<file path="src/rtl/multicycle_ctrl.sv">
// Multi-cycle MIPS-subset control sequencer: fetch/decode/execute/mem/write-back FSM.
// Latency: outputs decode combinationally from the state register (FETCH strobes gated by mem_ready).
// Backpressure: FETCH, MEM_READ and MEM_WRITE hold with requests stable until mem_ready.
module multicycle_ctrl #(
  parameter int WORD_SIZE = 32
) (
  input  logic                 clk,
  input  logic                 rst,
  input  logic                 run,
  input  logic [5:0]           instr_opcode,
  input  logic                 mem_ready,
  output logic                 pc_write,
  output logic                 pc_write_cond,
  output logic                 i_or_d,
  output logic                 mem_read,
  output logic                 mem_write,
  output logic                 ir_write,
  output logic                 mem_to_reg,
  output logic                 reg_dst,
  output logic                 reg_write,
  output logic                 alu_src_a,
  output logic [1:0]           alu_src_b,
  output logic [1:0]           alu_op,
  output logic [1:0]           pc_source,
  output logic                 illegal_op,
  output logic                 retired,
  output logic [WORD_SIZE-1:0] retire_count,
  output logic [3:0]           state_dbg
);

  localparam logic [3:0] S_IDLE      = 4'd0;
  localparam logic [3:0] S_FETCH     = 4'd1;
  localparam logic [3:0] S_DECODE    = 4'd2;
  localparam logic [3:0] S_MEM_ADDR  = 4'd3;
  localparam logic [3:0] S_MEM_READ  = 4'd4;
  localparam logic [3:0] S_MEM_WB    = 4'd5;
  localparam logic [3:0] S_MEM_WRITE = 4'd6;
  localparam logic [3:0] S_EXECUTE   = 4'd7;
  localparam logic [3:0] S_ALU_WB    = 4'd8;
  localparam logic [3:0] S_BRANCH    = 4'd9;
  localparam logic [3:0] S_JUMP      = 4'd10;
  localparam logic [3:0] S_ADDI_EXEC = 4'd11;
  localparam logic [3:0] S_ADDI_WB   = 4'd12;

  localparam logic [5:0] OP_RTYPE = 6'h00;
  localparam logic [5:0] OP_LW    = 6'h23;
  localparam logic [5:0] OP_SW    = 6'h2B;
  localparam logic [5:0] OP_BEQ   = 6'h04;
  localparam logic [5:0] OP_J     = 6'h02;
  localparam logic [5:0] OP_ADDI  = 6'h08;

  logic [3:0]           r_state;
  logic [3:0]           w_next_state;
  logic                 w_instr_end;
  logic                 w_illegal;
  logic [WORD_SIZE-1:0] r_retire_count;

  // Next-state selection; every instruction end funnels through one run check.
  always_comb begin
    w_next_state = r_state;
    w_instr_end  = 1'b0;
    w_illegal    = 1'b0;
    case (r_state)
      S_IDLE:      if (run) w_next_state = S_FETCH;
      S_FETCH:     if (mem_ready) w_next_state = S_DECODE;
      S_DECODE: begin
        case (instr_opcode)
          OP_RTYPE:    w_next_state = S_EXECUTE;
          OP_LW, OP_SW: w_next_state = S_MEM_ADDR;
          OP_BEQ:      w_next_state = S_BRANCH;
          OP_J:        w_next_state = S_JUMP;
          OP_ADDI:     w_next_state = S_ADDI_EXEC;
          default: begin
            w_illegal   = 1'b1;
            w_instr_end = 1'b1;
          end
        endcase
      end
      // IR is held stable, so the opcode still separates loads from stores here.
      S_MEM_ADDR:  w_next_state = (instr_opcode == OP_LW) ? S_MEM_READ : S_MEM_WRITE;
      S_MEM_READ:  if (mem_ready) w_next_state = S_MEM_WB;
      S_MEM_WRITE: if (mem_ready) w_instr_end = 1'b1;
      S_EXECUTE:   w_next_state = S_ALU_WB;
      S_ADDI_EXEC: w_next_state = S_ADDI_WB;
      S_MEM_WB, S_ALU_WB, S_ADDI_WB, S_BRANCH, S_JUMP: w_instr_end = 1'b1;
      default:     w_next_state = S_IDLE;
    endcase
    if (w_instr_end) w_next_state = run ? S_FETCH : S_IDLE;
  end

  // State register; async clear abandons any in-flight instruction.
  always_ff @(posedge clk or negedge rst) begin
    if (!rst) r_state <= S_IDLE;
    else      r_state <= w_next_state;
  end

  // Retirement counter, wraps naturally at the register width.
  always_ff @(posedge clk or negedge rst) begin
    if (!rst)             r_retire_count <= '0;
    else if (w_instr_end) r_retire_count <= r_retire_count + {{(WORD_SIZE-1){1'b0}}, 1'b1};
  end

  // Datapath control decode from state; only FETCH's IR/PC loads wait on memory.
  always_comb begin
    pc_write      = 1'b0;
    pc_write_cond = 1'b0;
    i_or_d        = 1'b0;
    mem_read      = 1'b0;
    mem_write     = 1'b0;
    ir_write      = 1'b0;
    mem_to_reg    = 1'b0;
    reg_dst       = 1'b0;
    reg_write     = 1'b0;
    alu_src_a     = 1'b0;
    alu_src_b     = 2'b00;
    alu_op        = 2'b00;
    pc_source     = 2'b00;
    case (r_state)
      S_FETCH: begin
        mem_read  = 1'b1;
        alu_src_b = 2'b01;
        ir_write  = mem_ready;
        pc_write  = mem_ready;
      end
      S_DECODE:    alu_src_b = 2'b11;
      S_MEM_ADDR, S_ADDI_EXEC: begin
        alu_src_a = 1'b1;
        alu_src_b = 2'b10;
      end
      S_MEM_READ: begin
        mem_read = 1'b1;
        i_or_d   = 1'b1;
      end
      S_MEM_WRITE: begin
        mem_write = 1'b1;
        i_or_d    = 1'b1;
      end
      S_MEM_WB: begin
        reg_write  = 1'b1;
        mem_to_reg = 1'b1;
      end
      S_EXECUTE: begin
        alu_src_a = 1'b1;
        alu_op    = 2'b10;
      end
      S_ALU_WB: begin
        reg_write = 1'b1;
        reg_dst   = 1'b1;
      end
      S_ADDI_WB:   reg_write = 1'b1;
      S_BRANCH: begin
        alu_src_a     = 1'b1;
        alu_op        = 2'b01;
        pc_write_cond = 1'b1;
        pc_source     = 2'b01;
      end
      S_JUMP: begin
        pc_write  = 1'b1;
        pc_source = 2'b10;
      end
      default: ;
    endcase
  end

  assign illegal_op   = w_illegal;
  assign retired      = w_instr_end;
  assign retire_count = r_retire_count;
  assign state_dbg    = r_state;

endmodule

</file>
<file path="config.mk">
export PLATFORM = ihp-sg13g2
export DESIGN_NAME = multicycle_ctrl
export DESIGN_NICKNAME = d
export VERILOG_FILES = /design/src/rtl/multicycle_ctrl.sv
export SDC_FILE = /design/constraint.sdc
export NUM_CORES = 1
export LEC_CHECK = 0
export BUFFER_PORTS_ARGS = -buffer_cell sg13g2_buf_2
export CAP_MARGIN = 20
export CORE_MARGIN = 24
export CORE_UTILIZATION = 45
export CTS_BUF_LIST = sg13g2_buf_4 sg13g2_buf_8 sg13g2_buf_16
export CTS_CLUSTER_DIAMETER = 200
export DETAILED_ROUTE_END_ITERATION = 8
export GPL_ROUTABILITY_DRIVEN = 0
export HOLD_SLACK_MARGIN = 0.05
export PLACE_DENSITY = 0.68
export SETUP_SLACK_MARGIN = 0.1
export SYNTH_ARGS = -nofsm -noshare
export SYNTH_HDL_FRONTEND = slang
export SYNTH_SLANG_ARGS = --single-unit
</file>
<file path="constraint.sdc">
create_clock -name clk -period 3.5 [get_ports clk]
set_clock_uncertainty 0.15 [all_clocks]
set_input_delay 0 -clock clk [delete_from_list [all_inputs] [get_ports clk]]
set_output_delay 0 -clock clk [all_outputs]
set_load 0.05 [all_outputs]
</file>
==> results.md, run 1 <==
- Slew headroom: 87.5%
- Num CTS Buffers: 9
- Die height: 139 um
- Final wirelength: 7710 um
- # IOs: 64
- Via count: 1771
- Maxcap violations: 0
- Total overflow reported by the global router: 0
- Critical path type: reg2reg
- H-tree depth: 3
- Largest net degree at the start of global routing: 9
- Area of the mapped netlist: roughly 3700 um^2
- WHS: 0.0763 ns
- Most area-consuming cells after synthesis: dfrbpq_1 47%, xnor2_1 9.7%, nor3_1 3.6%
- Clock Tree Root: buf_4
- Cells after Synth: 223
- Reg2reg start: retire_count[2]
- Port buffer count: 63
- Fin util: 57.8%
- F_max: slightly below 600 MHz
- Yosys Warn Count: 1
- Min-delay src: mem_ready
- Net Count, Synth: 233
- Starting Density: between 40 and 50%
- Hold Crit Depth: 5
- Final nets: roughly 320
- R2R depth: 7
- Worst EP arrival: 1.67 ns
- Beginning of the critical path: retire_count[2]
- Clock Latency Late Sink: 0.23 ns
- Status: finished, final reports clean
- Commonest non-fill, non-tap cell in the layout: buf_2
- Max-fanout violation count: 0
- Wl on Metal2: 4500 um
- DR WL/cell: 24.6 um
- Period utilization: between 40% and 50%
- Post-route minimum period: ~1.7 ns
- Share of the synthesized area in the top cell type: 47.1%
- First-pass GRT wire length: around 12000 um
- Clock slew seen by the registers of the worst setup and hold paths: 0.04 ns
- TritonRoute pass-1 iters: 4
- Final hold violation count: 0
- DR vias/cell: 5.64
- Initial DRC count: 67
- Place WS: 1.81 ns
- Number of global-route vias before repair: 1844
- Yosys top cell by area: dfrbpq_1
- Crit end category: flip-flop
- FF+latch count, synth: 36
- Post-route DRC: 0
- Std cell rows: 23
- Commonest cells after routing, fill and taps aside: 63 x buf_2, 36 x dfrbpq_1, 25 x xnor2_1, 20 x inv_1, 16 x buf_1
- Post-synthesis average cell area: 16.8 um^2
- Critical Path Source Type: flip-flop
- Critical Path RT: around 3.5 ns
- Core area: 7930 um^2
- Layout area overhead: 22.5%
- Endpoints failing setup: 0
- RSZ-0062 raised after global routing: no
- TritonCTS clock tree: built
- Fin. max-slew vios: 0
- Leakage: 237 nW
- Post-synth cell types: 36
- Post-CTS setup buffer count: 0
- Worst Tran Pin Value: 0.313 ns
- Clock Path Buffers: 2
- Post-route ant nets: 0
- Ant diodes: 0
- Antenna violations before repair: 0
- Well-Tap Cells: 0
- CP Max Fanout: 7
- Die area: 19400 um^2
- CTS sink cnt: 36
- Metal3 routed WL: 3140 um
- Peak VDD IR: around 3200 uV
- GRT Resource Usage Total: between 5 and 6%
- Fraction of layout instances using a drive strength above 1: between 20% and 30%
- Die X-Extent: approximately 140 um
- HP Class: in2reg
- DPL Wire Length: 6160 um
- P per Cell Area: 307 nW/um^2
- Total negative setup slack: 0 ns
- Sequential area share after synthesis: 47.1%
- Setup ws final: 1.77 ns
- Metal4 WL: roughly 63 um
path summary, 6_finish.rpt:
| path | to | slack [ns] |
|---|---|---|
| hold / removal | state_dbg[2] | 0.08 |
| setup / recovery | retire_count[24] | 1.77 |
| setup reg to reg | retire_count[24] | 1.77 |
| hold reg to reg | retire_count[31] | 0.13 |
| min in group asynchronous | retire_count[26] | 0.20 |
| max in group asynchronous | retire_count[6] | 2.52 |
power breakdown:
group	internal, mW	total [mW]	switching (mW)
clock network	0.0975	0.193	0.0957
logic	0.190	0.561	0.371
registers	0.615	0.653	0.0380
total	0.902	1.41	0.505
cell families after synthesis:
logic type      synth area share [%]
simple gates                    27.0
flops                           47.1
xor+xnor                        12.8
buf+inv                         5.96
compound gates                  6.64
mux                            0.485
cell type report:
type | count | area, um^2
Multi-Input combinational cell | 161 | 1760
Fill cell | 422 | 3340
Inverter | 17 | 94.3
Timing Repair Buffer | 87 | 818
Clock inverter | 4 | 21.8
Clock buffer | 9 | 131
Sequential cell | 36 | 1760
worst max-delay path: stages, from the launching register on:
cell	delay (ns)
dfrbpq_1	0.26
nand4_1	0.21
nor4_1	0.24
nor2b_1	0.17
o21ai_1	0.13
buf_1	0.19
nor3_2	0.12
xor2_1	0.14
sequential cells by signal, indices dropped and copies added, names as in the netlist:
signal and count:
retire_count 32, state_dbg 4
synth_stat cells:
library cell,count
or3_1,2
and4_1,3
or4_1,1
or2_1,2
nor3_1,15
nand2_2,1
xor2_1,8
nor2b_1,4
and3_1,3
a21oi_1,9
nand2b_1,4
nand2_1,10
a22oi_1,1
or4_2,1
nor2b_2,1
nand3_1,13
nand4_1,12
nor4_2,2
inv_1,16
buf_2,1
mux2_1,1
inv_2,1
a21o_1,4
buf_1,5
nor4_1,4
o21ai_1,10
dfrbpq_1,36
nor2_2,1
nor3_2,3
nor2_1,14
buf_8,1
xnor2_1,25
buf_4,1
buf_16,1
a21oi_2,1
and2_1,6
per-layer routing:
layer / GRT usage, % / share of wire, %
Metal5: 0 / 0.078
Metal4: 0 / 0.82
Metal3: 8.40 / 41
Metal2: 14.5 / 58
what timing repair did:
| item | in CTS | in global routing |
|---|---|---|
| endpoints found under the hold margin | 10 | 0 |
| endpoints found under the setup margin | 0 | 0 |
| resized for setup | 0 | 0 |
| hold buffers | 8 | 0 |
metrics by stage:
step,instance area (um^2),std cells,total power [mW]
3_5_place_dp,4300,293,1.20
6_report,4590,314,1.41
5_1_grt,4590,314,1.48
3_3_place_gp,4300,293,1.20
2_1_floorplan,3740,223,1.06
4_1_cts,4590,314,1.41
No activity file was read; power rests on OpenSTA's default activity.
==> run 2: changes to the inputs <==
- PLACE_DENSITY: 0.68 -> 0.7
- clock period: 3.5 -> 1.56 ns (I/O delays scaled with it)
==> run 2 against run 1 <==
Clock power rose by 130%. Maximum frequency rose by 17%. Register-to-register slack got worse by 1.7 ns. Critical endpoint is now retire_count[27]. Die area did not move. Power rose by 130%. Largest cell class is now multi-input combinational cells. Largest power group unchanged. Critical path type unchanged. Sequential power rose by 130%.
==> results.md, run 2 (same netlist as run 1, synthesis figures left out) <==
- Status: finished, final reports clean
- Die area: 19400 um^2 (unchanged)
- Well-Tap Cells: 0 (unchanged)
- Ant diodes: 0 (unchanged)
- DR WL/cell: 24.1 um (-1.8%)
- Commonest non-fill, non-tap cell in the layout: buf_2
- Worst Tran Pin Value: 0.263 ns (-0.0491 ns)
- Worst EP arrival: 1.42 ns (-0.25 ns)
- Largest net degree at the start of global routing: 9 (unchanged)
- CP Max Fanout: 8 (+1)
- Initial DRC count: 168 (+150%)
- Critical path type: reg2reg
- CTS sink cnt: 36 (unchanged)
- Pint: 2.08 mW (+130%)
- Post-route ant nets: 0 (unchanged)
- Fillers: 433 (+2.6%)
- Port buffer count: 63 (unchanged)
- H-tree depth: 3 (unchanged)
- Sw frac: 36.3% (+0.42 points)
- Clock Tree Root: buf_4
- Critical Path RT: 1.51 ns (-1.94 ns)
- Post-route DRC: 0 (unchanged)
- First-pass GRT wire length: 12600 um (+6.1%)
- Area of the multi-input gates: 1800 um^2 (+2.6%)
- Critical Path Source Type: flip-flop
- Total overflow reported by the global router: 0 (unchanged)
- Final Cell Area: 4970 um^2 (+8.4%)
- Max reg flops: 32 (unchanged)
- Fin util: 62.7% (+4.9 points)
- Leakage: 211 nW (-11%)
- Fraction of layout instances using a drive strength above 1: 30.5% (+4.1 points)
- Die height: 139 um (unchanged)
- Starting Density: 47.2% (unchanged)
- TritonCTS clock tree: built
- Endpoints failing setup: 0 (unchanged)
- RSZ-0062 raised after global routing: yes
- Period utilization: 94.6% (+45 points)
- Final hold violation count: 0 (unchanged)
- Peak VDD IR: 6120 uV (+93%)
- Final nets: 359 (+11%)
- Post-route minimum period: 1.48 ns (-0.250 ns)
- Clock Latency Late Sink: 0.23 ns (about the same)
- Slew headroom: 89.5% (+2.0 points)
- Antenna violations before repair: 0 (unchanged)
- Std cell rows: 23 (unchanged)
- Clock slew seen by the registers of the worst setup and hold paths: 0.05 ns (about the same)
- Commonest cells after routing, fill and taps aside: 66 x buf_2, 46 x buf_1, 25 x xnor2_1, 25 x dfrbpq_1, 23 x inv_1
- Maxcap violations: 0 (unchanged)
- DPL Wire Length: 6530 um (+6.1%)
- Register area: 1780 um^2 (+1.1%)
- Via count: 1929 (+8.9%)
- GRT Resource Usage Total: 5.85% (+0.30 points)
- Cell Area, Placed: 4410 um^2 (+2.4%)
- Core area: 7930 um^2 (unchanged)
- Crit end category: flip-flop
- Gate power share: 40.7% (+0.8 points)
- # IOs: 64 (unchanged)
- Total negative setup slack: 0 ns (unchanged)
- HP Class: in2reg
- R2r setup slk: 0.08 ns (-1.69 ns)
- F_max: 677 MHz (+17%)
- Clock Path Buffers: 2 (unchanged)
- Num CTS Buffers: 9 (unchanged)
- Share of total power in the clock network: 13.9% (+0.2 points)
- Max-fanout violation count: 0 (unchanged)
- Die X-Extent: 139 um (unchanged)
- DR vias/cell: 5.45 (-3.4%)
- Fin. max-slew vios: 0 (unchanged)
- Layout area overhead: 32.8%
- Flop pwr share: 45.5% (-0.9 points)
- Total power: 3.26 mW (+130%)
- P per Cell Area: 656 nW/um^2 (+110%)
- TritonRoute pass-1 iters: 4 (unchanged)
- Switch Pwr: 1.18 mW (+130%)
- Final wirelength: 8540 um (+11%)
- Number of global-route vias before repair: 1860 (+0.87%)
-- run 2: changes by cell type in the layout (fill, tap and decap cells not counted), moves of 3 or more --
cell,change
buf_2,+3
nor3_2,+4
nor3_1,-4
buf_4,+4
dfrbpq_2,+11
buf_1,+30
inv_1,+3
dfrbpq_1,-11
-- run 2: per-stage QoR --
step / setup WS (ns) / cells / hold slack, ns
2_1_floorplan: 0.0357 / 223 / -0.0530
3_3_place_gp: 0.0961 / 304 / 0.0489
3_5_place_dp: 0.0125 / 304 / 0.0531
4_1_cts: 0.0927 / 336 / 0.0511
5_1_grt: 0.00963 / 354 / 0.0956
6_report: 0.0835 / 354 / 0.0602
-- run 2: area by class of cell --
class	count	area share (%)
clock inverters	7	0.766
repair buffers	124	22.6
flip-flops and latches	36	35.9
clock buffers	9	2.63
multi-input cells	161	36.3
inverters	17	1.90
-- run 2: power by group through the flow --
| stage | logic, mW | registers (mW) | clock network (mW) |
|---|---|---|---|
| final | 1.33 | 1.48 | 0.453 |
| after floorplan | 0.735 | 1.65 | 0 |
| after detailed placement | 1.21 | 1.51 | 0 |
| after global routing | 1.43 | 1.49 | 0.500 |
| after global placement | 1.21 | 1.51 | 0 |
| after CTS | 1.24 | 1.49 | 0.460 |
-- run 2: final timing paths --
kind,start,end,depth (start not counted)
worst min register to register,retire_count[31],retire_count[31],1
worst max register to register,retire_count[4],retire_count[27],7
max in group asynchronous,rst,retire_count[12],4
worst min-delay path,instr_opcode[0],state_dbg[1],6
min in group asynchronous,rst,retire_count[30],2
worst max-delay path,retire_count[4],retire_count[27],7
-- run 2: worst max-delay path: stages, from the launching register on --
cell and delay (ns):
dfrbpq_2 0.21, nand4_1 0.19, nor4_2 0.20, nor2b_2 0.15
o21ai_1 0.08, buf_4 0.12, nor3_2 0.12, xnor2_1 0.12
-- run 2: layer usage --
metal | share of wire [%] | vias up | GRT usage (%) | routed length [um]
Metal5 | 0.094 | - | 0 | 8
Metal4 | 1.0 | 2 | 0 | 88
Metal3 | 39 | 25 | 8.11 | 3320
Metal2 | 60 | 849 | 16.3 | 5130
Metal1 | - | 1053 | - | -
-- run 2: what timing repair did --
item | 4_1_cts | 5_1_grt
setup buffers | 8 | 18
pin swaps | 4 | 13
hold endpoints to repair | 9 | 0
setup endpoints to repair | 8 | 20
resized for setup | 2 | 14
hold buffers | 8 | 0
==> run 3: changes to the inputs <==
- CTS_BUF_LIST: sg13g2_buf_4 sg13g2_buf_8 sg13g2_buf_16 -> default
==> run 3 against run 2 <==
Critical endpoint is now retire_count[31]. Setup slack better by 0.0085 ns. Count of clock-buffer cells in the layout is 3 higher. Highest routed layer is now Metal4. Non-clock buffer count unchanged. Sequential share of layout area decreased by 0.13 points. Power increased by 0.48%. Sequential power about the same. Combinational power about the same. Critical path depth grew 2. Core utilization grew 0.092 points. Flip-flop and latch count did not move. Largest power group unchanged.
==> results.md, run 3 (same netlist as run 1, synthesis figures left out) <==
- Status: finished, final reports clean
- Die X-Extent: 139 um (unchanged)
- Fraction of layout instances using a drive strength above 1: 30.5% (unchanged)
- Placed cells: 304 (unchanged)
- Leakage: 210 nW (-0.30%)
- Number of global-route vias before repair: 1861 (+0.054%)
- Share of total power in the clock network: 14.3% (+0.4 points)
- Place WS: 0.0125 ns (unchanged)
- Gate power share: 40.5% (-0.2 points)
- Worst EP arrival: 1.42 ns (about the same)
- Cell Area, Placed: 4410 um^2 (unchanged)
- Final Cell Area: 4980 um^2 (+0.15%)
- Post-route ant nets: 0 (unchanged)
- Post-route minimum period: 1.47 ns (-0.00851 ns)
- CP Max Fanout: 4 (-4)
- Commonest non-fill, non-tap cell in the layout: buf_2
- CTS sink cnt: 36 (unchanged)
- Antenna violations before repair: 0 (unchanged)
- Max reg flops: 32 (unchanged)
- TritonRoute pass-1 iters: 4 (unchanged)
- RSZ-0062 raised after global routing: yes
- Final hold violation count: 0 (unchanged)
- Sw frac: 36.1% (-0.17 points)
- Fin util: 62.8% (+0.092 points)
- Total negative setup slack: 0 ns (unchanged)
- Post-route DRC: 0 (unchanged)
- DPL Wire Length: 6530 um (unchanged)
- Maxcap violations: 0 (unchanged)
- Endpoints failing setup: 0 (unchanged)
- Critical path type: reg2reg
- Crit end category: flip-flop
- Final wirelength: 8510 um (-0.34%)
- Critical Path RT: 1.51 ns (about the same)
- Initial DRC count: 162 (-3.6%)
- WHS: 0.0602 ns (-0.0000278 ns)
- TritonCTS clock tree: built
- First-pass GRT wire length: 12700 um (+0.29%)
- Switch Pwr: 1.18 mW (about the same)
- Layout area overhead: 32.9%
- Die area: 19400 um^2 (unchanged)
- Clock slew seen by the registers of the worst setup and hold paths: 0.05 ns (about the same)
- Layout Cells excl Fill: 354 (unchanged)
- Worst Tran Pin Value: 0.256 ns (-0.00731 ns)
- Ant diodes: 0 (unchanged)
- Critical Path Source Type: flip-flop
- DR vias/cell: 5.40 (-0.83%)
- Via count: 1913 (-0.83%)
- Clock Path Buffers: 2 (unchanged)
- H-tree depth: 3 (unchanged)
- Setup ws final: 0.0921 ns (+0.00851 ns)
- Commonest cells after routing, fill and taps aside: 67 x buf_2, 48 x buf_1, 27 x dfrbpq_1, 25 x xnor2_1, 20 x inv_1
- Num CTS Buffers: 9 (unchanged)
- Peak VDD IR: 6120 uV (about the same)
- Port buffer count: 63 (unchanged)
- Period utilization: 94.1% (-0.55 points)
- Flop pwr share: 45.2% (-0.3 points)
- Well-Tap Cells: 0 (unchanged)
- GRT Resource Usage Total: 5.86% (+0.010 points)
- # IOs: 64 (unchanged)
- Slew headroom: 89.8% (+0.29 points)
- Max-fanout violation count: 0 (unchanged)
- Largest net degree at the start of global routing: 9 (unchanged)
- Starting Density: 47.2% (unchanged)
- Clock Tree Root: buf_4
- DR WL/cell: 24.0 um (-0.34%)
- HP Class: in2reg
- Pint: 2.09 mW (+0.75%)
- F_max: 681 MHz (+0.58%)
- Die height: 139 um (unchanged)
- Core area: 7930 um^2 (unchanged)
- Std cell rows: 23 (unchanged)
- Final nets: 359 (unchanged)
- Fin. max-slew vios: 0 (unchanged)
- Total power: 3.28 mW (+0.48%)
- Clock Latency Late Sink: 0.23 ns (about the same)
- P per Cell Area: 658 nW/um^2 (+0.33%)
- Total overflow reported by the global router: 0 (unchanged)
run 3: cell count changes in the layout (fill, tap and decap cells not counted), sizes merged:
cell  change
buf       +3
inv       -3
run 3: layer usage:
metal / share of wire (%) / wire length, um / global-route usage, %
Metal2: 60 / 5090 / 16.3
Metal3: 39 / 3330 / 8.12
Metal4: 1.0 / 87 / 0
Metal5: 0 / 0 / 0
run 3: final cells by class:
cell class                 count  area, um^2
clock buffer                  12         152
clock inverter                 4        21.8
fill                         434        2950
inverter                      17        94.3
multi-input combinational    161        1810
sequential                    36        1780
timing repair buffer         124        1120
run 3: path summary, 6_finish.rpt:
path                                   from  slack (ns)  cells after the start                to
setup / recovery            retire_count[4]        0.09                      9  retire_count[31]
setup reg to reg            retire_count[4]        0.09                      9  retire_count[31]
min in group asynchronous               rst        0.23                      2  retire_count[30]
hold / removal              instr_opcode[0]        0.06                      6      state_dbg[1]
max in group asynchronous               rst        0.55                      4   retire_count[9]
hold reg to reg            retire_count[31]        0.13                      1  retire_count[31]
run 3: power by group through the flow:
stage	logic, mW	clock network (mW)	registers (mW)
floorplan	0.735	0	1.65
global placement	1.21	0	1.51
detailed placement	1.21	0	1.51
CTS	1.24	0.474	1.49
global route	1.44	0.516	1.49
finish	1.33	0.467	1.48
run 3: what timing repair did:
action | in CTS | in global routing
pin swaps | 4 | 11
resized for setup | 2 | 14
hold buffers | 8 | 0
setup buffers | 8 | 18
gates cloned | 0 | 0
endpoints found under the hold margin | 9 | 0
endpoints found under the setup margin | 8 | 20
run 3: worst max-delay path, stage by stage (launching register included):
cell and delay [ns]:
dfrbpq_2 0.21, nand4_1 0.19, nor4_2 0.20, buf_1 0.11
buf_1 0.07, buf_1 0.06, buf_1 0.06, nand3_1 0.09
nor3_2 0.10, xor2_1 0.11
